Note: the PDK is modified. The flow below ran on ASAP7 with modified .lib files, in which the cells' delays, pin capacitances and power were randomly rescaled. The results are therefore not those of the original ASAP7. The other PDK files (.lef, .gds, wire RC) are unchanged.

--- config.mk ---
export PLATFORM = asap7
export DESIGN_NAME = au_sequencer
export DESIGN_NICKNAME = d
export VERILOG_FILES = /design/src/rtl/au_sequencer.sv
export SDC_FILE = /design/constraint.sdc
export NUM_CORES = 1
export LEC_CHECK = 0
export ABC_AREA = 1
export BC_NLDM_LIB_FILES = /design/modified/asap7sc7p5t_AO_RVT_FF_nldm_211120.lib /design/modified/asap7sc7p5t_INVBUF_RVT_FF_nldm_220122.lib /design/modified/asap7sc7p5t_OA_RVT_FF_nldm_211120.lib /design/modified/asap7sc7p5t_SIMPLE_RVT_FF_nldm_211120.lib /design/modified/asap7sc7p5t_SEQ_RVT_FF_nldm_220123.lib
export BUFFER_PORTS_ARGS = -buffer_cell BUFx2_ASAP7_75t_R
export CAP_MARGIN = 5
export CORE_MARGIN = 1
export CORE_UTILIZATION = 40
export CORNER = BC
export DETAILED_ROUTE_END_ITERATION = 8
export GPL_TIMING_DRIVEN = 0
export HOLD_SLACK_MARGIN = 12.0
export SLEW_MARGIN = 20
export SYNTH_ARGS = -nofsm -noshare
export SYNTH_HDL_FRONTEND = slang
export SYNTH_SLANG_ARGS = --single-unit
--- constraint.sdc ---
# times in ps, capacitances in fF
create_clock -name Clk -period 1780 [get_ports Clk]
set_clock_uncertainty 10 [all_clocks]
set_input_delay 356 -clock Clk [delete_from_list [all_inputs] [get_ports Clk]]
set_output_delay 356 -clock Clk [all_outputs]
set_load 0.5 [all_outputs]
--- src/rtl/au_sequencer.sv ---
// Multi-cycle ADD/SUB/MUL/DIV sequencer driving an 8-bit ripple add/sub unit.
// Owns every A/B/Cxor drive of the unit; one command in flight at a time.
module au_ripple #(
  parameter int WIDTH = 8
) (
  input  logic [WIDTH-1:0] a,
  input  logic [WIDTH-1:0] b,
  input  logic             cxor,
  output logic [WIDTH-1:0] s,
  output logic             cout,
  output logic             ovr
);

  logic [WIDTH-1:0] bx;
  logic [WIDTH:0]   c;

  assign bx   = b ^ {WIDTH{cxor}};
  assign c[0] = cxor;

  for (genvar i = 0; i < WIDTH; i++) begin : g_fa
    assign s[i]   = a[i] ^ bx[i] ^ c[i];
    assign c[i+1] = (a[i] & bx[i]) | (c[i] & (a[i] ^ bx[i]));
  end

  assign cout = c[WIDTH];
  assign ovr  = c[WIDTH-1] ^ c[WIDTH];

endmodule

module au_sequencer #(
  parameter int WIDTH = 8
) (
  input  logic               Clk,
  input  logic               ResetN,
  input  logic               Start,
  input  logic [1:0]         Op,
  input  logic [WIDTH-1:0]   OpA,
  input  logic [WIDTH-1:0]   OpB,
  output logic               Busy,
  output logic               Done,
  output logic [2*WIDTH-1:0] Result,
  output logic               Cout,
  output logic               OVR,
  output logic               Zero
);

  localparam int CW = $clog2(WIDTH);

  typedef enum logic [1:0] {
    IDLE,
    EXEC,
    ITER,
    DONE
  } state_t;

  state_t state;
  state_t state_n;

  logic [1:0]       op_q;
  logic [WIDTH-1:0] a_q;
  logic [WIDTH-1:0] b_q;
  logic             settle;
  logic [CW-1:0]    cnt;
  logic [WIDTH-1:0] hi;
  logic [WIDTH-1:0] lo;

  logic [WIDTH-1:0] dp_a;
  logic [WIDTH-1:0] dp_b;
  logic             dp_cx;
  logic [WIDTH-1:0] dp_s;
  logic             dp_c;
  logic             dp_v;

  logic             accept;
  logic             last;
  logic             single;
  logic [WIDTH-1:0] trial;
  logic [WIDTH-1:0] ms;
  logic             mc;
  logic             dacc;
  logic [WIDTH-1:0] hi_n;
  logic [WIDTH-1:0] lo_n;

  au_ripple #(
    .WIDTH(WIDTH)
  ) u_dp (
    .a   (dp_a),
    .b   (dp_b),
    .cxor(dp_cx),
    .s   (dp_s),
    .cout(dp_c),
    .ovr (dp_v)
  );

  assign accept = Start & ((state == IDLE) | (state == DONE));
  assign last   = (cnt == CW'(WIDTH - 1));
  // ADD/SUB and divide-by-zero finish straight out of EXEC
  assign single = ~op_q[1] | (op_q[0] & (b_q == '0));
  assign trial  = {hi[WIDTH-2:0], lo[WIDTH-1]};
  assign Zero   = (Result == '0);

  // hi/lo hold P_hi/P_lo for MUL and R/Q for DIV
  always_comb begin
    ms   = lo[0] ? dp_s : hi;
    mc   = lo[0] & dp_c;
    dacc = dp_c | hi[WIDTH-1];
    hi_n = hi;
    lo_n = lo;
    unique case (1'b1)
      ~op_q[0]: begin
        hi_n = {mc, ms[WIDTH-1:1]};
        lo_n = {ms[0], lo[WIDTH-1:1]};
      end
      op_q[0]: begin
        hi_n = dacc ? dp_s : trial;
        lo_n = {lo[WIDTH-2:0], dacc};
      end
    endcase
  end

  always_ff @(posedge Clk) begin
    if (!ResetN) begin
      state <= IDLE;
    end else begin
      state <= state_n;
    end
  end

  always_comb begin
    state_n = state;
    unique case (state)
      IDLE: begin
        if (Start) state_n = EXEC;
      end
      EXEC: begin
        if (settle) state_n = single ? DONE : ITER;
      end
      ITER: begin
        if (last) state_n = DONE;
      end
      DONE: begin
        state_n = Start ? EXEC : IDLE;
      end
    endcase
  end

  always_comb begin
    Busy  = 1'b0;
    Done  = 1'b0;
    dp_a  = '0;
    dp_b  = '0;
    dp_cx = 1'b0;
    unique case (state)
      IDLE: ;
      EXEC: begin
        Busy  = 1'b1;
        dp_a  = a_q;
        dp_b  = b_q;
        dp_cx = op_q[0];
      end
      ITER: begin
        Busy  = 1'b1;
        dp_a  = op_q[0] ? trial : hi;
        dp_b  = op_q[0] ? b_q : a_q;
        dp_cx = op_q[0];
      end
      DONE: begin
        Done = 1'b1;
      end
    endcase
  end

  // EXEC spends its first cycle letting latched operands settle the carry chain
  always_ff @(posedge Clk) begin
    if (!ResetN) begin
      op_q   <= '0;
      a_q    <= '0;
      b_q    <= '0;
      settle <= 1'b0;
      cnt    <= '0;
      hi     <= '0;
      lo     <= '0;
      Result <= '0;
      Cout   <= 1'b0;
      OVR    <= 1'b0;
    end else begin
      if (accept) begin
        op_q   <= Op;
        a_q    <= OpA;
        b_q    <= OpB;
        settle <= 1'b0;
      end
      if (state == EXEC) begin
        settle <= 1'b1;
        if (settle) begin
          cnt <= '0;
          hi  <= '0;
          unique case (1'b1)
            ~op_q[1]: begin
              Result <= {{WIDTH{1'b0}}, dp_s};
              Cout   <= dp_c;
              OVR    <= dp_v;
            end
            op_q[1] & ~op_q[0]: begin
              lo <= b_q;
            end
            op_q[1] & op_q[0] & (b_q == '0): begin
              Result <= {a_q, {WIDTH{1'b1}}};
              Cout   <= 1'b0;
              OVR    <= 1'b1;
            end
            op_q[1] & op_q[0] & (b_q != '0): begin
              lo <= a_q;
            end
          endcase
        end
      end
      if (state == ITER) begin
        hi  <= hi_n;
        lo  <= lo_n;
        cnt <= cnt + 1'b1;
        if (last) begin
          Result <= {hi_n, lo_n};
          Cout   <= 1'b0;
          OVR    <= ~op_q[0] & (hi_n != '0);
        end
      end
    end
  end

endmodule

--- asap7_excerpts/config.mk ---
# Excerpt of asap7/config.mk
# A value set with ?= is a default, which the design's own settings replace.
export DONT_USE_CELLS          = *x1p*_ASAP7* *xp*_ASAP7*
export DONT_USE_CELLS          += SDF* ICG*
export PLACE_DENSITY ?= 0.60
export MIN_ROUTING_LAYER       ?= M2
export MIN_CLK_ROUTING_LAYER   ?= M4
export MAX_ROUTING_LAYER       ?= M7
--- asap7_excerpts/tech.lef ---
# Excerpt of asap7/lef/asap7_tech_1x_201209.lef
LAYER M2
  TYPE ROUTING ;
  DIRECTION HORIZONTAL ;
  WIDTH 0.018 ;
  PITCH 0.045 0.036 ;
END M2
LAYER M3
  TYPE ROUTING ;
  DIRECTION VERTICAL ;
  PITCH 0.036 ;
  WIDTH 0.018 ;
END M3
LAYER M4
  TYPE ROUTING ;
  DIRECTION HORIZONTAL ;
  PITCH 0.048 ;
  WIDTH 0.024 ;
END M4
LAYER M5
  TYPE ROUTING ;
  DIRECTION VERTICAL ;
  PITCH 0.048 ;
  WIDTH 0.024 ;
END M5
LAYER M6
  TYPE ROUTING ;
  DIRECTION HORIZONTAL ;
  PITCH 0.064 ;
  WIDTH 0.032 ;
END M6
LAYER M7
  TYPE ROUTING ;
  DIRECTION VERTICAL ;
  PITCH 0.064 ;
  WIDTH 0.032 ;
  TYPE ROUTING ;
  DIRECTION VERTICAL ;
END M7
# Excerpt of asap7/lef/asap7sc7p5t_28_R_1x_220121a.lef
SITE asap7sc7p5t
  CLASS CORE ;
  SIZE 0.054 BY 0.270 ;
END asap7sc7p5t
--- asap7_excerpts/setRC.tcl ---
# Excerpt of asap7/setRC.tcl
# kohm/um and fF/um, for estimates until the routed wires are extracted.
set_layer_rc -layer M2 -resistance 4.62311E-02 -capacitance 1.84542E-01
set_layer_rc -layer M3 -resistance 3.63251E-02 -capacitance 1.53955E-01
set_layer_rc -layer M4 -resistance 2.03083E-02 -capacitance 1.89434E-01
set_layer_rc -layer M5 -resistance 1.93005E-02 -capacitance 1.71593E-01
set_layer_rc -layer M6 -resistance 1.18619E-02 -capacitance 1.76146E-01
set_layer_rc -layer M7 -resistance 1.25311E-02 -capacitance 1.47030E-01
set_wire_rc -signal -resistance 3.23151E-02 -capacitance 1.73323E-01
set_wire_rc -clock -resistance 5.13971E-02 -capacitance 1.44549E-01
--- asap7_excerpts/modified/cells.lib ---
/* modified .lib: these are not the original PDK's values */
/* Excerpt of the modified library that the flow read. Cells: for some kinds of gate, the type with
   the most total area after synthesis (run 1). Some cells of the worst setup path after synthesis
   (run 1) are included. Some of that path's arcs have their delay table, with only the index points
   near the path's slews and loads. Where several tables fit an arc's edges, the slowest sets its
   delay; tables that set no delay on this path are left out. The other tables are samples, cut to
   their first index points. Units and nominal conditions, the same in each file, are given once.
   Everything else is left out. */
/* /design/modified/asap7sc7p5t_AO_RVT_FF_nldm_211120.lib (modified) */
library (asap7sc7p5t_AO_RVT_FF_nldm_211120) {
  delay_model : table_lookup;
  capacitive_load_unit (1,ff);
  leakage_power_unit : "1pW";
  time_unit : "1ps";
  voltage_unit : "1V";
  nom_voltage : 0.77;
  lu_table_template (delay_template_7x7_x1) {
    variable_1 : input_net_transition;
    variable_2 : total_output_net_capacitance;
  }
  cell (AO21x1_ASAP7_75t_R) {
    area : 0.08748;
    leakage_power () {
      value : 45.1083;
    }
    pin (Y) {
      direction : output;
      function : "(A1 * A2) + (B)";
      timing () {
        related_pin : "A1";
        timing_sense : positive_unate;
        timing_type : combinational;
        cell_fall (delay_template_7x7_x1) {
          index_1 ("20, 40, 80");
          index_2 ("0.72, 1.44");
          values ( \
            "24.9587, 27.9075", \
            "30.598, 33.6131", \
            "38.6794, 41.8897" \
          );
        }
      }
    }
    pin (A1) {
      direction : input;
      capacitance : 0.694409;
    }
    pin (A2) {
      direction : input;
      capacitance : 0.710274;
    }
    pin (B) {
      direction : input;
      capacitance : 0.710599;
    }
  }
}
/* /design/modified/asap7sc7p5t_INVBUF_RVT_FF_nldm_220122.lib (modified) */
library (asap7sc7p5t_INVBUF_RVT_FF_nldm_211120) {
  lu_table_template (delay_template_7x7_x1) {
    variable_1 : input_net_transition;
    variable_2 : total_output_net_capacitance;
  }
  cell (BUFx2_ASAP7_75t_R) {
    area : 0.0729;
    leakage_power () {
      value : 93.9369;
    }
    pin (Y) {
      direction : output;
      function : "A";
    }
    pin (A) {
      direction : input;
      capacitance : 0.582812;
    }
  }
  cell (BUFx6f_ASAP7_75t_R) {
    area : 0.1458;
    pin (Y) {
      direction : output;
      function : "A";
      timing () {
        related_pin : "A";
        timing_sense : positive_unate;
        timing_type : combinational;
        cell_rise (delay_template_7x7_x1) {
          index_1 ("20, 40");
          index_2 ("2.88, 5.76, 11.52, 23.04");
          values ( \
            "23.3943, 26.0102, 30.4848, 38.7861", \
            "28.7083, 31.3974, 35.9842, 44.2826" \
          );
        }
      }
    }
    pin (A) {
      direction : input;
      capacitance : 1.34649;
    }
  }
  cell (INVx1_ASAP7_75t_R) {
    area : 0.04374;
    leakage_power () {
      value : 21.8529;
    }
    pin (Y) {
      direction : output;
      function : "!A";
    }
    pin (A) {
      direction : input;
      capacitance : 0.875156;
    }
  }
  cell (INVx2_ASAP7_75t_R) {
    area : 0.05832;
    pin (Y) {
      direction : output;
      function : "!A";
      timing () {
        related_pin : "A";
        timing_sense : negative_unate;
        timing_type : combinational;
        cell_rise (delay_template_7x7_x1) {
          index_1 ("20, 40, 80");
          index_2 ("1.44, 2.88, 5.76");
          values ( \
            "12.3058, 16.7817, 23.6", \
            "16.3572, 22.2771, 31.5285", \
            "21.9663, 30.0447, 42.3653" \
          );
        }
      }
    }
    pin (A) {
      direction : input;
      capacitance : 1.69018;
    }
  }
}
/* /design/modified/asap7sc7p5t_OA_RVT_FF_nldm_211120.lib (modified) */
library (asap7sc7p5t_OA_RVT_FF_nldm_211120) {
  lu_table_template (delay_template_7x7_x1) {
    variable_1 : input_net_transition;
    variable_2 : total_output_net_capacitance;
  }
  power_lut_template (power_template_7x7_x1) {
    variable_1 : input_transition_time;
    variable_2 : total_output_net_capacitance;
  }
  cell (OA211x2_ASAP7_75t_R) {
    area : 0.11664;
    pin (Y) {
      direction : output;
      function : "(A1 * B * C) + (A2 * B * C)";
      timing () {
        related_pin : "B";
        timing_sense : positive_unate;
        timing_type : combinational;
        when : "(A1 * A2 * C)";
        cell_fall (delay_template_7x7_x1) {
          index_1 ("20, 40, 80");
          index_2 ("1.44, 2.88");
          values ( \
            "29.6766, 32.4987", \
            "36.4975, 39.2879", \
            "47.7094, 50.7153" \
          );
        }
      }
    }
    pin (A1) {
      direction : input;
      capacitance : 0.557401;
    }
    pin (A2) {
      direction : input;
      capacitance : 0.587532;
    }
    pin (B) {
      direction : input;
      capacitance : 0.450128;
    }
    pin (C) {
      direction : input;
      capacitance : 0.460679;
    }
  }
  cell (OAI21x1_ASAP7_75t_R) {
    area : 0.11664;
    leakage_power () {
      value : 65.018;
    }
    pin (Y) {
      direction : output;
      function : "(!A1 * !A2) + (!B)";
      internal_power () {
        related_pin : "B";
        when : "(!A1 * A2)";
        rise_power (power_template_7x7_x1) {
          index_1 ("5, 10, 20");
          index_2 ("0.72, 1.44, 2.88");
          values ( \
            "0.699396, 0.71292, 0.731729", \
            "0.683194, 0.691355, 0.708597", \
            "0.683388, 0.689581, 0.696033" \
          );
        }
      }
    }
    pin (A1) {
      direction : input;
      capacitance : 1.27639;
    }
    pin (A2) {
      direction : input;
      capacitance : 1.11129;
    }
    pin (B) {
      direction : input;
      capacitance : 1.42026;
    }
  }
}
/* /design/modified/asap7sc7p5t_SIMPLE_RVT_FF_nldm_211120.lib (modified) */
library (asap7sc7p5t_SIMPLE_RVT_FF_nldm_250407) {
  lu_table_template (delay_template_7x7) {
    variable_1 : input_net_transition;
    variable_2 : total_output_net_capacitance;
  }
  power_lut_template (power_template_7x7) {
    variable_1 : input_transition_time;
    variable_2 : total_output_net_capacitance;
  }
  cell (AND3x1_ASAP7_75t_R) {
    area : 0.08748;
    cell_leakage_power : 61.2582;
    leakage_power () {
      value : 61.2582;
    }
    pin (Y) {
      direction : output;
      function : "(A * B * C)";
      timing () {
        related_pin : "A";
        timing_sense : positive_unate;
        timing_type : combinational;
        cell_rise (delay_template_7x7) {
          index_1 ("5, 10, 20");
          index_2 ("0.72, 1.44");
          values ( \
            "23.7309, 27.5878", \
            "25.6228, 29.4582", \
            "29.373, 33.2285" \
          );
        }
      }
    }
    pin (A) {
      direction : input;
      capacitance : 0.75132;
    }
    pin (B) {
      direction : input;
      capacitance : 0.704314;
    }
    pin (C) {
      direction : input;
      capacitance : 0.74223;
    }
  }
  cell (FAx1_ASAP7_75t_R) {
    area : 0.20412;
    cell_leakage_power : 107.618;
    leakage_power () {
      value : 107.618;
    }
    pin (CON) {
      direction : output;
      function : "(!A * !B) + (!A * !CI) + (!B * !CI)";
      timing () {
        related_pin : "A";
        timing_sense : negative_unate;
        timing_type : combinational;
        when : "(B * !CI)";
        cell_rise (delay_template_7x7) {
          index_1 ("10, 20, 40");
          index_2 ("0.72, 1.44, 2.88");
          values ( \
            "21.7146, 27.0621, 37.6356", \
            "25.2077, 30.555, 41.1551", \
            "30.5107, 36.6506, 47.8998" \
          );
        }
      }
    }
    pin (SN) {
      direction : output;
      function : "(A * B * !CI) + (A * !B * CI) + (!A * B * CI) + (!A * !B * !CI)";
    }
    pin (A) {
      direction : input;
      capacitance : 2.24761;
    }
    pin (B) {
      direction : input;
      capacitance : 2.46618;
    }
    pin (CI) {
      direction : input;
      capacitance : 1.81642;
    }
  }
  cell (NAND2x1_ASAP7_75t_R) {
    area : 0.08748;
    cell_leakage_power : 40.1625;
    leakage_power () {
      value : 40.1625;
    }
    pin (Y) {
      direction : output;
      function : "(!A) + (!B)";
      timing () {
        related_pin : "A";
        timing_sense : negative_unate;
        timing_type : combinational;
        cell_rise (delay_template_7x7) {
          index_1 ("10, 20");
          index_2 ("0.72, 1.44");
          values ( \
            "13.6213, 16.5419", \
            "17.8267, 21.3018" \
          );
        }
      }
    }
    pin (A) {
      direction : input;
      capacitance : 1.2732;
    }
    pin (B) {
      direction : input;
      capacitance : 1.27505;
    }
  }
  cell (NOR2x1_ASAP7_75t_R) {
    area : 0.08748;
    cell_leakage_power : 50.0015;
    leakage_power () {
      value : 50.0015;
    }
    pin (Y) {
      direction : output;
      function : "(!A * !B)";
      internal_power () {
        related_pin : "B";
        rise_power (power_template_7x7) {
          index_1 ("5, 10");
          index_2 ("0.72, 1.44, 2.88");
          values ( \
            "0.641055, 0.65587, 0.667785", \
            "0.624583, 0.636869, 0.65306" \
          );
        }
      }
    }
    pin (A) {
      direction : input;
      capacitance : 1.13302;
    }
    pin (B) {
      direction : input;
      capacitance : 1.14836;
    }
  }
  cell (NOR3x1_ASAP7_75t_R) {
    area : 0.16038;
    pin (Y) {
      direction : output;
      function : "(!A * !B * !C)";
      timing () {
        related_pin : "C";
        timing_sense : negative_unate;
        timing_type : combinational;
        cell_fall (delay_template_7x7) {
          index_1 ("20, 40");
          index_2 ("0.72, 1.44, 2.88");
          values ( \
            "17.1147, 19.6026, 24.0827", \
            "22.41, 25.571, 31.1083" \
          );
        }
      }
    }
    pin (A) {
      direction : input;
      capacitance : 1.49264;
    }
    pin (B) {
      direction : input;
      capacitance : 1.45235;
    }
    pin (C) {
      direction : input;
      capacitance : 1.41149;
    }
  }
  cell (OR3x1_ASAP7_75t_R) {
    area : 0.08748;
    cell_leakage_power : 51.6928;
    leakage_power () {
      value : 51.6928;
    }
    pin (Y) {
      direction : output;
      function : "(A) + (B) + (C)";
      timing () {
        related_pin : "A";
        timing_sense : positive_unate;
        timing_type : combinational;
        cell_rise (delay_template_7x7) {
          index_1 ("5, 10");
          index_2 ("0.72, 1.44");
          values ( \
            "12.4819, 15.0826", \
            "14.2403, 16.8443" \
          );
        }
      }
    }
    pin (A) {
      direction : input;
      capacitance : 0.68638;
    }
    pin (B) {
      direction : input;
      capacitance : 0.643846;
    }
    pin (C) {
      direction : input;
      capacitance : 0.678581;
    }
  }
  cell (XOR2x2_ASAP7_75t_R) {
    area : 0.16038;
    cell_leakage_power : 130.908;
    leakage_power () {
      value : 130.908;
    }
    pin (Y) {
      direction : output;
      function : "(A * !B) + (!A * B)";
      timing () {
        related_pin : "A";
        timing_sense : non_unate;
        timing_type : combinational;
        cell_rise (delay_template_7x7) {
          index_1 ("5, 10, 20");
          index_2 ("1.44, 2.88, 5.76");
          values ( \
            "25.1139, 27.9245, 32.7092", \
            "26.7091, 29.5243, 34.3079", \
            "29.4835, 32.3011, 37.0877" \
          );
        }
      }
    }
    pin (A) {
      direction : input;
      capacitance : 0.876327;
    }
    pin (B) {
      direction : input;
      capacitance : 0.951931;
    }
  }
}
/* /design/modified/asap7sc7p5t_SEQ_RVT_FF_nldm_220123.lib (modified) */
library (asap7sc7p5t_SEQ_RVT_FF_nldm_220123) {
  lu_table_template (delay_template_7x7) {
    variable_1 : input_net_transition;
    variable_2 : total_output_net_capacitance;
  }
  power_lut_template (passive_power_template_7x1) {
    variable_1 : input_transition_time;
  }
  cell (DFFHQNx1_ASAP7_75t_R) {
    area : 0.2916;
    leakage_power () {
      value : 82.8839;
    }
    pin (QN) {
      direction : output;
      function : "IQN";
      timing () {
        related_pin : "CLK";
        timing_sense : non_unate;
        timing_type : rising_edge;
        cell_fall (delay_template_7x7) {
          index_1 ("5, 10");
          index_2 ("2.88, 5.76, 11.52");
          values ( \
            "59.8543, 72.6127, 93.8925", \
            "62.0568, 74.8138, 96.0723" \
          );
        }
      }
    }
    pin (CLK) {
      direction : input;
      capacitance : 0.584651;
      internal_power () {
        when : "(!D * !QN)";
        fall_power (passive_power_template_7x1) {
          index_1 ("5, 10, 20");
          values ( \
            "1.29929, 1.2888, 1.27947" \
          );
        }
      }
    }
    pin (D) {
      direction : input;
      capacitance : 0.695912;
    }
    ff (IQN,IQNN) {
      clocked_on : "CLK";
      next_state : "!D";
    }
  }
}
# results with the modified .lib
* Cells and area after synthesis (run 1), for the excerpt's cell types
Cells by type:
- DFFHQNx1 | number 58, area 16.913 µm²
- OAI21x1 | number 61, area 7.115 µm²
- NOR2x1 | number 62, area 5.424 µm²
- NAND2x1 | number 49, area 4.287 µm²
- AO21x1 | number 39, area 3.412 µm²
- OA211x2 | number 28, area 3.266 µm²
- INVx1 | number 73, area 3.193 µm²
- BUFx2 | number 28, area 2.041 µm²
- FAx1 | number 7, area 1.429 µm²
- XOR2x2 | number 6, area 0.962 µm²
- AND3x1 | number 8, area 0.700 µm²
- BUFx6f | number 4, area 0.583 µm²
- INVx2 | number 6, area 0.350 µm²
- OR3x1 | number 4, area 0.350 µm²
- NOR3x1 | number 2, area 0.321 µm²
- other types (18) | number 94, area 10.775 µm²
- total | number 529, area 61.119 µm²

* Slew, load and delay along the worst setup path after synthesis (run 1)
Ideal clock, no wire load.
Launch: path kind flip-flop to flip-flop, launch clock arrival 0.0 ps
Arc by arc:
- DFFHQNx1 | arc CLK -> QN, edges rise -> fall, input transition 0.0 ps, fanout 3, load capacitance 5.02 fF, arc delay 67.1 ps, output arrival 67.1 ps
- INVx2 | arc A -> Y, edges fall -> rise, input transition 50.0 ps, fanout 1, load capacitance 2.32 fF, arc delay 21.7 ps, output arrival 88.8 ps
- NOR2x2 | arc B -> Y, edges rise -> fall, input transition 26.3 ps, fanout 8, load capacitance 10.44 fF, arc delay 28.5 ps, output arrival 117.3 ps
- NOR2x1 | arc B -> Y, edges fall -> rise, input transition 48.1 ps, fanout 2, load capacitance 2.62 fF, arc delay 25.9 ps, output arrival 143.2 ps
- BUFx6f | arc A -> Y, edges rise -> rise, input transition 34.1 ps, fanout 10, load capacitance 8.57 fF, arc delay 32.0 ps, output arrival 175.3 ps
- NOR2x2 | arc B -> Y, edges rise -> fall, input transition 19.4 ps, fanout 8, load capacitance 5.70 fF, arc delay 19.0 ps, output arrival 194.3 ps
- OA211x2 | arc B -> Y, edges fall -> fall, input transition 34.1 ps, fanout 1, load capacitance 0.71 fF, arc delay 33.1 ps, output arrival 227.4 ps
- AO21x1 | arc B -> Y, edges fall -> fall, input transition 9.2 ps, fanout 1, load capacitance 2.25 fF, arc delay 27.1 ps, output arrival 254.5 ps
- FAx1 | arc A -> CON, edges fall -> rise, input transition 19.4 ps, fanout 1, load capacitance 0.88 fF, arc delay 26.1 ps, output arrival 280.6 ps
- INVx1 | arc A -> Y, edges rise -> fall, input transition 39.9 ps, fanout 1, load capacitance 2.25 fF, arc delay 24.1 ps, output arrival 304.7 ps
- FAx1 | arc A -> CON, edges fall -> rise, input transition 29.8 ps, fanout 1, load capacitance 0.88 fF, arc delay 29.0 ps, output arrival 333.8 ps
- INVx1 | arc A -> Y, edges rise -> fall, input transition 41.1 ps, fanout 1, load capacitance 2.25 fF, arc delay 24.3 ps, output arrival 358.1 ps
- [... 5 more ...]
- INVx1 | arc A -> Y, edges rise -> fall, input transition 41.2 ps, fanout 1, load capacitance 2.25 fF, arc delay 24.3 ps, output arrival 518.4 ps
- FAx1 | arc A -> CON, edges fall -> rise, input transition 30.1 ps, fanout 2, load capacitance 1.68 fF, arc delay 35.5 ps, output arrival 553.9 ps
- INVx1 | arc A -> Y, edges rise -> fall, input transition 52.3 ps, fanout 1, load capacitance 2.25 fF, arc delay 26.2 ps, output arrival 580.1 ps
- FAx1 | arc A -> CON, edges fall -> rise, input transition 33.0 ps, fanout 1, load capacitance 0.58 fF, arc delay 27.5 ps, output arrival 607.7 ps
- BUFx2 | arc A -> Y, edges rise -> rise, input transition 38.0 ps, fanout 8, load capacitance 6.87 fF, arc delay 43.5 ps, output arrival 651.1 ps
- NAND2x1 | arc B -> Y, edges rise -> fall, input transition 36.5 ps, fanout 6, load capacitance 6.42 fF, arc delay 37.4 ps, output arrival 688.6 ps
- AO21x1 | arc A1 -> Y, edges fall -> fall, input transition 52.9 ps, fanout 1, load capacitance 1.11 fF, arc delay 34.9 ps, output arrival 723.5 ps
- OAI21x1 | arc A2 -> Y, edges fall -> rise, input transition 14.0 ps, fanout 3, load capacitance 2.10 fF, arc delay 13.0 ps, output arrival 736.5 ps
- INVx1 | arc A -> Y, edges rise -> fall, input transition 21.0 ps, fanout 1, load capacitance 1.23 fF, arc delay 14.2 ps, output arrival 750.6 ps
- NAND2x1 | arc A -> Y, edges fall -> rise, input transition 16.9 ps, fanout 1, load capacitance 1.35 fF, arc delay 19.4 ps, output arrival 770.1 ps
- NOR3x1 | arc C -> Y, edges rise -> fall, input transition 22.2 ps, fanout 1, load capacitance 1.11 fF, arc delay 19.1 ps, output arrival 789.2 ps
- OAI21x1 | arc A2 -> Y, edges fall -> rise, input transition 20.7 ps, fanout 1, load capacitance 0.70 fF, arc delay 10.4 ps, output arrival 799.6 ps
At the end point: arrival 799.6 ps, data required time 1749.3 ps, slack 949.7 ps

# results with the modified .lib
==> impl_metrics.py, run 1 <==
metrics = {
    "cts": {
        "cts_buffers": 9,
        "insertion_delay_ps": 77,
        "cts_resized": 0,
        "clockBufferDepth": 2,
        "tritoncts": "done",
        "cts_setup_buffers": 0,
        "ctsHoldBuffers": 0,
        "clk_pin_slew_worst_paths_ps": 27,
        "cts.sinks": 58,
        "h-tree-depth": 3,
        "root_buffer": "BUFx4",
    },
    "logic_synthesis": {
        "syn_avg_cell_area_um2": 0.116,
        "synth_comb_area_leader": "compound AO/OA/AOI/OAI gates",
        "synth_compound_area_share_pct": 33.7,
        "yosysSeqAreaShare_pct": 27.7,
        "syn-num-nets": 557,
        "ys_warn_count": 1,
        "syn_inst": 529,
        "syn-cell-area_um2": 61.1,
        "ys.flop_type": "DFFHQNx1",
        "ys_seq_elements": 58,
        "synth-xor-area-share_pct": 1.84,
        "synth_cell_type_count": 33,
        "synthArstFlopShare_pct": 0,
        "synth_fa_ha_area_share_pct": 2.34,
        "synth-simple-area-share_pct": 22.9,
    },
    "detailed_routing": {
        "drt-total-wl_mm": 1.48,
        "drc_errors": 0,
        "m3WireLength_um": 692,
        "drt_iter0_drc": 107,
        "via_count": 4729,
        "postRouteAntennaNets": 0,
        "drtPass1Iterations": 4,
        "m2Wirelength_um": 613,
        "route.m4.wl_um": 146,
        "via_per_inst": 7.02,
        "drt-wirelength-per-cell_um": 2.20,
    },
    "timing": {
        "finalSetupViolations": 0,
        "period_share_pct": 50.2,
        "hold_viol_final": 0,
        "rsz0062_at_grt": "false",
        "drv_slew": 0,
        "setup_tns_ps": 0,
        "finalWorstPathRequiredPeriod_ps": 893,
        "timing.fmax_mhz": 1120,
        "worst_pin_slew_ps": 125,
        "worst_slew_margin_rel_pct": 61.1,
    },
    "global_route": {
        "grt_overflow": 0,
        "grt_pass1_vias": 4291,
        "grt_first_pass_wirelength_mm": 2.29,
        "grt_start_max_net_pins": 12,
        "track_usage_pct": 8.91,
    },
    "finish": {
        "final_common_cell": "INVx1",
        "drive_gt1_share_pct": 31.8,
        "fillerInstances": 810,
        "areaGrowthSynthToFinish_pct": 13.1,
        "finish.utilization_pct": 46.2,
        "fin_nets": 607,
        "n_antenna_cell": 0,
        "layout_common_cells": "INVx1, BUFx2, NOR2x1",
    },
    "setup_path": {
        "end_kind": "flip-flop",
        "crit_type": "reg2reg",
        "worst_ep_required_time_ps": 1833,
        "crit_family": "buffers and inverters",
        "critPathArrivalTime_ps": 946,
        "critPathMaxFanout": 10,
        "cpPeakStageDelay_ps": 79,
        "cp_num_buf_inv": 10,
        "slowest_stage": "DFFHQNx1",
        "cp-start-kind": "flip-flop",
    },
    "placement": {
        "dp_hpwl_mm": 1.19,
        "port-buffer-count": 39,
        "gp_congestion": 0.611,
    },
    "power": {
        "p_per_area_nw_per_um2": 3530,
        "ir_drop_uv": 1140,
        "leakage_nw": 35.2,
    },
    "floorplan": {
        "dieArea_um2": 206,
        "dieHeight_um": 14.4,
        "ios": 42,
        "dieWidth_um": 14.4,
        "start_util_pct": 40.9,
        "fp-row-count": 45,
        "core_area_um2": 150,
    },
    "flow_run": {
        "cap_violations": 0,
    },
    "outcome": {
        "status": "completed",
    },
    "worst_hold_path": {
        "hold_path_class": "reg2reg",
    },
}
==> area by class of cell <==
type | instances | area (µm²) | area share, %
multi-input combinational | 352 | 37.2 | 53.8
sequential | 58 | 16.9 | 24.5
inverter | 84 | 3.94 | 5.69
buffer | 35 | 3.09 | 4.47
timing repair buffer | 39 | 2.84 | 4.11
tap | 90 | 2.62 | 3.80
clock buffer | 13 | 2.35 | 3.39
clock inverter | 3 | 0.219 | 0.316
==> metal layers <==
metal	share of wire, %	GRT usage, %	vias up
M7	0	0	-
M6	0	0	0
M5	1.9	2.28	0
M4	9.9	2.51	34
M3	47	17.1	265
M2	41	21.4	2587
M1	-	-	1843
==> synth_stat cells (8+ instances only) <==
library cell | number | area [µm²]
OA21x2 | 33 | 3.37
BUFx2 | 28 | 2.04
NOR2x2 | 8 | 1.17
AND3x1 | 8 | 0.700
DFFHQNx1 | 58 | 16.9
OA211x2 | 28 | 3.27
NAND2x1 | 49 | 4.29
AO32x1 | 20 | 2.33
INVx1 | 73 | 3.19
AO21x1 | 39 | 3.41
NOR2x1 | 62 | 5.42
OAI21x1 | 61 | 7.12
==> state kept, by name (all words and copies together), names as in the netlist <==
| name | count |
|---|---|
| Result | 16 |
| state | 2 |
| lo | 8 |
| a_q | 8 |
| Cout | 1 |
| OVR | 1 |
| cnt | 3 |
| hi | 8 |
| op_q | 2 |
| settle | 1 |
| b_q | 8 |
==> cells by family (layout without fill, tap and decap cells) <==
| kind of cell | after synthesis | count (layout) |
|---|---|---|
| simple gates | 148 | 148 |
| xor+xnor | 7 | 7 |
| compound gates | 190 | 190 |
| fa+ha+maj | 7 | 7 |
| buf+inv | 119 | 174 |
| flops | 58 | 58 |
==> per-stage QoR <==
step / hold WS (ps) / instances / cell area (µm²) / setup slack, ps / power [mW]
floorplan: 52.8 / 529 / 61.1 / 950 / 0.142
global placement: 54.9 / 658 / 66.6 / 898 / 0.149
detailed placement: 55.8 / 658 / 66.6 / 894 / 0.149
CTS: 57.0 / 674 / 69.2 / 890 / 0.244
global route: 61.0 / 674 / 69.2 / 852 / 0.248
finish: 56.7 / 674 / 69.2 / 887 / 0.244
==> power by group <==
part           internal (mW)  leakage, nW  switching [mW]
Combinational         0.0264         27.5          0.0238
Clock                 0.0754         2.41          0.0225
Sequential            0.0931         5.22         0.00259
==> final timing paths <==
check	cells after the start	endpoint	from	slack (ps)
worst max-delay path	28	OVR$_SDFF_PN0_	state[0]$_SDFFE_PN0P_	887
worst min register to register	3	OVR$_SDFF_PN0_	OVR$_SDFF_PN0_	57
worst max register to register	28	OVR$_SDFF_PN0_	state[0]$_SDFFE_PN0P_	887
worst min-delay path	3	OVR$_SDFF_PN0_	OVR$_SDFF_PN0_	57
==> worst register-to-register path: cells and delay by family (launching register included) <==
family                   cells  stage delay, ps
buffers and inverters       10             273
AO/OA/AOI/OAI                5             128
flip-flops                   1              79
adder cells (fa/ha/maj)      7             221
AND/OR/NAND/NOR              6             169
(Power assumes the default switching activity.)
==> inputs of run 2 (changes only) <==
Settings changed: ABC_AREA 1 to 0.
Clock period 1780 ps to 730 ps, I/O delays scaled along.
# results with the modified .lib
==> run 2 against run 1 <==
The flow now finishes with violations (negative setup slack). Via count down 3.5%. Worst setup slack worse by 950 ps. Combinational power up 150%. Area after synthesis down 9.5%. Global-route usage up 0.68 points. Total power up 98%. Register-to-register slack worse by 950 ps. Clock power up 29%. Critical path depth unchanged. Final cell count down 9.1%. Wire length down 2.2%. Sequential cell count unchanged. Largest power group is now sequential cells.
==> impl_metrics.py, run 2 <==
metrics = {
    "outcome": {
        "status": "finished, violations left",
        "violations": "negative setup slack",
    },
    "timing": {
        "drv_slew": 0,
        "hold_viol_final": 0,
        "worst_pin_slew_ps": 157,
        "setup_tns_ps": -747,
        "worst_slew_margin_rel_pct": 50.8,
        "layout_setup_ws_ps": -59.7,
        "finalSetupViolations": 18,
        "period_share_pct": 108,
        "rsz0062_at_grt": "true",
        "timing.fmax_mhz": 1270,
        "finalWorstPathRequiredPeriod_ps": 790,
    },
    "detailed_routing": {
        "drt-wirelength-per-cell_um": 2.36,
        "drc_errors": 0,
        "drt_iter0_drc": 194,
        "via_count": 4564,
        "drt-total-wl_mm": 1.45,
        "postRouteAntennaNets": 0,
        "via_per_inst": 7.45,
        "drtPass1Iterations": 4,
    },
    "flow_run": {
        "cap_violations": 0,
    },
    "cts": {
        "clockBufferDepth": 2,
        "insertion_delay_ps": 75,
        "clk_pin_slew_worst_paths_ps": 26,
        "cts_buffers": 9,
        "h-tree-depth": 3,
        "root_buffer": "BUFx4",
        "ctsHoldBuffers": 0,
        "tritoncts": "done",
        "cts.sinks": 58,
    },
    "logic_synthesis": {
        "syn-cell-area_um2": 55.3,
        "yosysTopAreaCellShare_pct": 30.6,
        "yosysMostFrequentCell": "DFFHQNx1",
        "ys_seq_elements": 58,
        "yosysSeqAreaShare_pct": 30.6,
        "synth_cell_type_count": 36,
        "ys.flop_type": "DFFHQNx1",
        "yosysTopAreaCell": "DFFHQNx1",
        "synthArstFlopShare_pct": 0,
        "synthTopCellsByArea": "DFFHQNx1, OA211x2, NAND2x1, AO21x1, AO221x1",
        "syn_inst": 444,
        "syn-num-nets": 472,
        "ys_warn_count": 1,
        "ys_top_cells_by_count": "DFFHQNx1, INVx1, NAND2x1, OA211x2, AO21x1",
        "syn_avg_cell_area_um2": 0.125,
    },
    "power": {
        "p_per_area_nw_per_um2": 7310,
        "power_mw": 0.484,
        "ir_drop_uv": 2190,
        "leakage_nw": 37.2,
    },
    "global_route": {
        "grt_start_max_net_pins": 13,
        "grt_pass1_vias": 4166,
        "grt_first_pass_wirelength_mm": 2.25,
        "grt_overflow": 0,
        "track_usage_pct": 9.59,
    },
    "worst_hold_path": {
        "worstHoldEndpoint": "lo[4]$_SDFFE_PN0P_",
        "hp-start": "lo[4]$_SDFFE_PN0P_",
        "hold_depth": 1,
        "hold_path_class": "reg2reg",
    },
    "setup_path": {
        "r2r_slack_ps": -60,
        "crit_family": "buffers and inverters",
        "startpoint": "op_q[0]$_SDFFE_PN0P_",
        "critPathArrivalTime_ps": 855,
        "slowest_stage": "DFFHQNx1",
        "path_common_cell": "FAx1",
        "cp_num_buf_inv": 10,
        "cp-start-kind": "flip-flop",
        "end_kind": "flip-flop",
        "critPathMaxFanout": 6,
        "rr_endpoint": "OVR$_SDFF_PN0_",
        "worst_ep_required_time_ps": 796,
        "ff2ff_path_depth": 28,
        "cpPeakStageDelay_ps": 58,
        "crit_type": "reg2reg",
        "r2r-start": "op_q[0]$_SDFFE_PN0P_",
    },
    "floorplan": {
        "dieArea_um2": 189,
        "fp-row-count": 43,
        "dieHeight_um": 13.8,
        "start_util_pct": 40.7,
        "dieWidth_um": 13.8,
        "ios": 42,
        "core_area_um2": 136,
    },
    "placement": {
        "post_dp_cell_area_um2": 61.5,
        "dp_hpwl_mm": 1.08,
        "port-buffer-count": 40,
        "gp_congestion": 0.587,
    },
    "finish": {
        "final_common_cell": "DFFHQNx1",
        "layout_common_cells": "DFFHQNx1, BUFx2, INVx1",
        "n_antenna_cell": 0,
        "areaGrowthSynthToFinish_pct": 19.7,
        "largest_reg_flops": 16,
        "drive_gt1_share_pct": 41.9,
        "top_register": "Result",
        "fin_area_um2": 66.2,
        "fin_nets": 550,
        "finish.utilization_pct": 48.7,
    },
}
[run 2: cell types whose count changed in the layout (fill, tap and decap cells not counted), sizes merged, moves of 5 or more]
cell,previous run,this run
OA21,33,11
AOI211,0,7
BUF,87,115
NOR2,70,18
AO22,0,7
OAI21,61,7
AO221,0,21
OA211,28,43
INV,87,59
OR3,4,9
AND2,3,22
[run 2: metal layers]
metal  GRT usage (%)  wire [µm]  up-vias
M7                 0          0        -
M4              2.49        135       34
M5              2.81         29        0
M2              22.0        568     2517
M6                 0          0        0
M3              19.4        715      291
M1                 -          -     1722
[run 2: cell families after synthesis]
| group | synth area share, % |
|---|---|
| buf+inv | 10.9 |
| flops | 30.6 |
| fa+ha+maj | 2.58 |
| compound gates | 33.4 |
| xor+xnor | 2.61 |
| simple gates | 19.9 |
[run 2: what timing repair did]
| action | in CTS | in global routing |
|---|---|---|
| resized for setup | 23 | 4 |
| endpoints found under the setup margin | 21 | 21 |
| pin swaps | 28 | 10 |
| gates cloned | 1 | 0 |
| setup buffers | 26 | 1 |
| endpoints found under the hold margin | 0 | 0 |
[run 2: per-stage QoR]
stage          setup slack (ps)  instances  hold WS (ps)
6_report                  -59.7        613          57.5
5_1_grt                   -88.0        613          59.4
3_5_place_dp               -127        570          54.5
4_1_cts                   -66.1        612          57.5
2_1_floorplan             -65.0        444          52.1
3_3_place_gp               -130        570          55.2
[run 2: worst max path at each step]
| stage | endpoint | slack (ps) | cells after the start |
|---|---|---|---|
| 6_report | OVR$_SDFF_PN0_ | -60 | 28 |
| 5_1_grt | OVR$_SDFF_PN0_ | -88 | 28 |
| 4_1_cts | OVR$_SDFF_PN0_ | -66 | 28 |
| 3_5_place_dp | OVR$_SDFF_PN0_ | -127 | 24 |
| 3_3_place_gp | OVR$_SDFF_PN0_ | -130 | 24 |
| 2_1_floorplan | OVR$_SDFF_PN0_ | -65 | 25 |
[run 2: layout make-up]
type,instances,area (µm²)
multi-input cells,295,32.8
repair buffers,68,5.66
clock inverters,3,0.190
inverters,56,2.61
well taps,86,2.51
flip-flops and latches,58,16.9
fillers,725,69.8
clock buffers,13,1.21
plain buffers,34,4.37
[run 2: worst register-to-register path: cells and delay by family (launching register included)]
family,cells,stage delay (ps)
buf+inv,10,272
flops,1,58
simple gates,5,112
compound gates,6,146
fa+ha+maj,7,194
[run 2: power breakdown]
| group | internal [mW] | switching, mW |
|---|---|---|
| combinational | 0.0776 | 0.0473 |
| clock | 0.0773 | 0.0492 |
| sequential | 0.226 | 0.00656 |
==> inputs of run 3 (changes only) <==
Settings changed: RECOVER_POWER set to 50.
# results with the modified .lib
==> run 3 against run 2 <==
Critical endpoint unchanged. Wire length is 0.21% lower. The flow still finishes with violations (negative setup slack). Die area is the same. Clock power barely moved. Hold slack worse by 0.20 ps.
==> impl_metrics.py, run 3 (synthesized netlist as in run 2, its figures left out) <==
metrics = {
    "placement": {
        "pre_cts_ws_ps": -127,
        "post_dp_cell_area_um2": 61.5,
        "dp_hpwl_mm": 1.08,
        "gp_congestion": 0.587,
        "port-buffer-count": 40,
    },
    "setup_path": {
        "cp_num_buf_inv": 11,
        "path_common_cell": "FAx1",
        "worst_ep_required_time_ps": 796,
        "crit_family": "buffers and inverters",
        "r2r-start": "op_q[0]$_SDFFE_PN0P_",
        "r2r_slack_ps": -59,
        "ff2ff_path_depth": 26,
        "slowest_stage": "DFFHQNx1",
        "end_kind": "flip-flop",
        "rr_endpoint": "OVR$_SDFF_PN0_",
        "critPathArrivalTime_ps": 855,
        "startpoint": "op_q[0]$_SDFFE_PN0P_",
        "cpPeakStageDelay_ps": 60,
        "critPathMaxFanout": 6,
        "crit_type": "reg2reg",
        "cp-start-kind": "flip-flop",
    },
    "outcome": {
        "status": "finished, violations left",
        "violations": "negative setup slack",
    },
    "detailed_routing": {
        "drtPass1Iterations": 4,
        "m3WireLength_um": 718,
        "via_count": 4510,
        "drt_iter0_drc": 177,
        "via_per_inst": 7.36,
        "drc_errors": 0,
        "route.m4.wl_um": 121,
        "postRouteAntennaNets": 0,
        "drt-total-wl_mm": 1.45,
        "m2Wirelength_um": 575,
        "drt-wirelength-per-cell_um": 2.36,
    },
    "floorplan": {
        "dieHeight_um": 13.8,
        "core_area_um2": 136,
        "dieArea_um2": 189,
        "start_util_pct": 40.7,
        "fp-row-count": 43,
        "dieWidth_um": 13.8,
        "ios": 42,
    },
    "timing": {
        "worst_slew_margin_rel_pct": 51.8,
        "layout_setup_ws_ps": -58.9,
        "timing.fmax_mhz": 1270,
        "setup_tns_ps": -744,
        "finalSetupViolations": 18,
        "worst_pin_slew_ps": 154,
        "period_share_pct": 108,
        "finalWorstPathRequiredPeriod_ps": 789,
        "rsz0062_at_grt": "true",
        "hold_viol_final": 0,
        "drv_slew": 0,
    },
    "finish": {
        "fin_nets": 550,
        "ff_latch_area_um2": 16.9,
        "top_register": "Result",
        "largest_reg_flops": 16,
        "multiInputGateArea_um2": 32.7,
        "finish.utilization_pct": 48.3,
        "areaGrowthSynthToFinish_pct": 18.7,
        "fin_area_um2": 65.7,
        "final_common_cell": "BUFx2",
        "fillerInstances": 739,
        "n_antenna_cell": 0,
        "layout_common_cells": "BUFx2, DFFHQNx1, INVx1",
        "drive_gt1_share_pct": 41.7,
    },
    "cts": {
        "clockBufferDepth": 2,
        "clk_pin_slew_worst_paths_ps": 26,
        "tritoncts": "done",
        "root_buffer": "BUFx4",
        "cts.sinks": 58,
        "h-tree-depth": 3,
        "insertion_delay_ps": 76,
        "cts_buffers": 9,
    },
    "global_route": {
        "grt_pass1_vias": 4166,
        "grt_first_pass_wirelength_mm": 2.25,
        "track_usage_pct": 9.59,
        "grt_start_max_net_pins": 13,
        "grt_overflow": 0,
    },
    "power": {
        "p_per_area_nw_per_um2": 7330,
        "ir_drop_uv": 2180,
        "power_mw": 0.481,
        "leakage_nw": 35.9,
    },
    "worst_hold_path": {
        "hold_path_class": "reg2reg",
        "hold_depth": 1,
        "hp-start": "lo[4]$_SDFFE_PN0P_",
        "worstHoldEndpoint": "lo[4]$_SDFFE_PN0P_",
    },
    "flow_run": {
        "cap_violations": 0,
    },
}
## run 3: report_power, final
group | switching (mW) | internal, mW | total (mW)
combinational | 0.0468 | 0.0753 | 0.122
clock | 0.0493 | 0.0773 | 0.127
sequential | 0.00655 | 0.226 | 0.232
## run 3: routing by layer
layer	GRT usage (%)	part of all wire, %	vias to the layer above
M7	0	0	-
M6	0	0	0
M5	2.81	2.0	0
M4	2.49	8.4	35
M3	19.4	50	249
M2	22.0	40	2504
M1	-	-	1722
## run 3: metrics by stage
step / hold slack [ps] / cells
after global routing: 59.4 / 613
after CTS: 57.5 / 612
after global placement: 55.2 / 570
after detailed placement: 54.5 / 570
after floorplan: 52.1 / 444
final: 57.3 / 613
## run 3: layout make-up
cell class / instances / share of cell area [%]
buffer: 34 / 5.95
timing repair buffer: 68 / 8.59
multi-input combinational: 295 / 49.8
tap: 86 / 3.82
sequential: 58 / 25.8
inverter: 56 / 3.97
clock buffer: 13 / 1.84
clock inverter: 3 / 0.289
## run 3: repair_timing
action	CTS	global route
endpoints found under the setup margin	21	21
gates cloned	1	0
setup buffers	26	1
hold buffers	0	0
pin swaps	28	10
gates resized for setup	23	4
## run 3: how the worst max path moves through the flow
stage,to,slack (ps),depth (start not counted)
CTS,OVR$_SDFF_PN0_,-66,28
finish,OVR$_SDFF_PN0_,-59,26
global route,OVR$_SDFF_PN0_,-88,28
floorplan,OVR$_SDFF_PN0_,-65,25
global placement,OVR$_SDFF_PN0_,-130,24
detailed placement,OVR$_SDFF_PN0_,-127,24
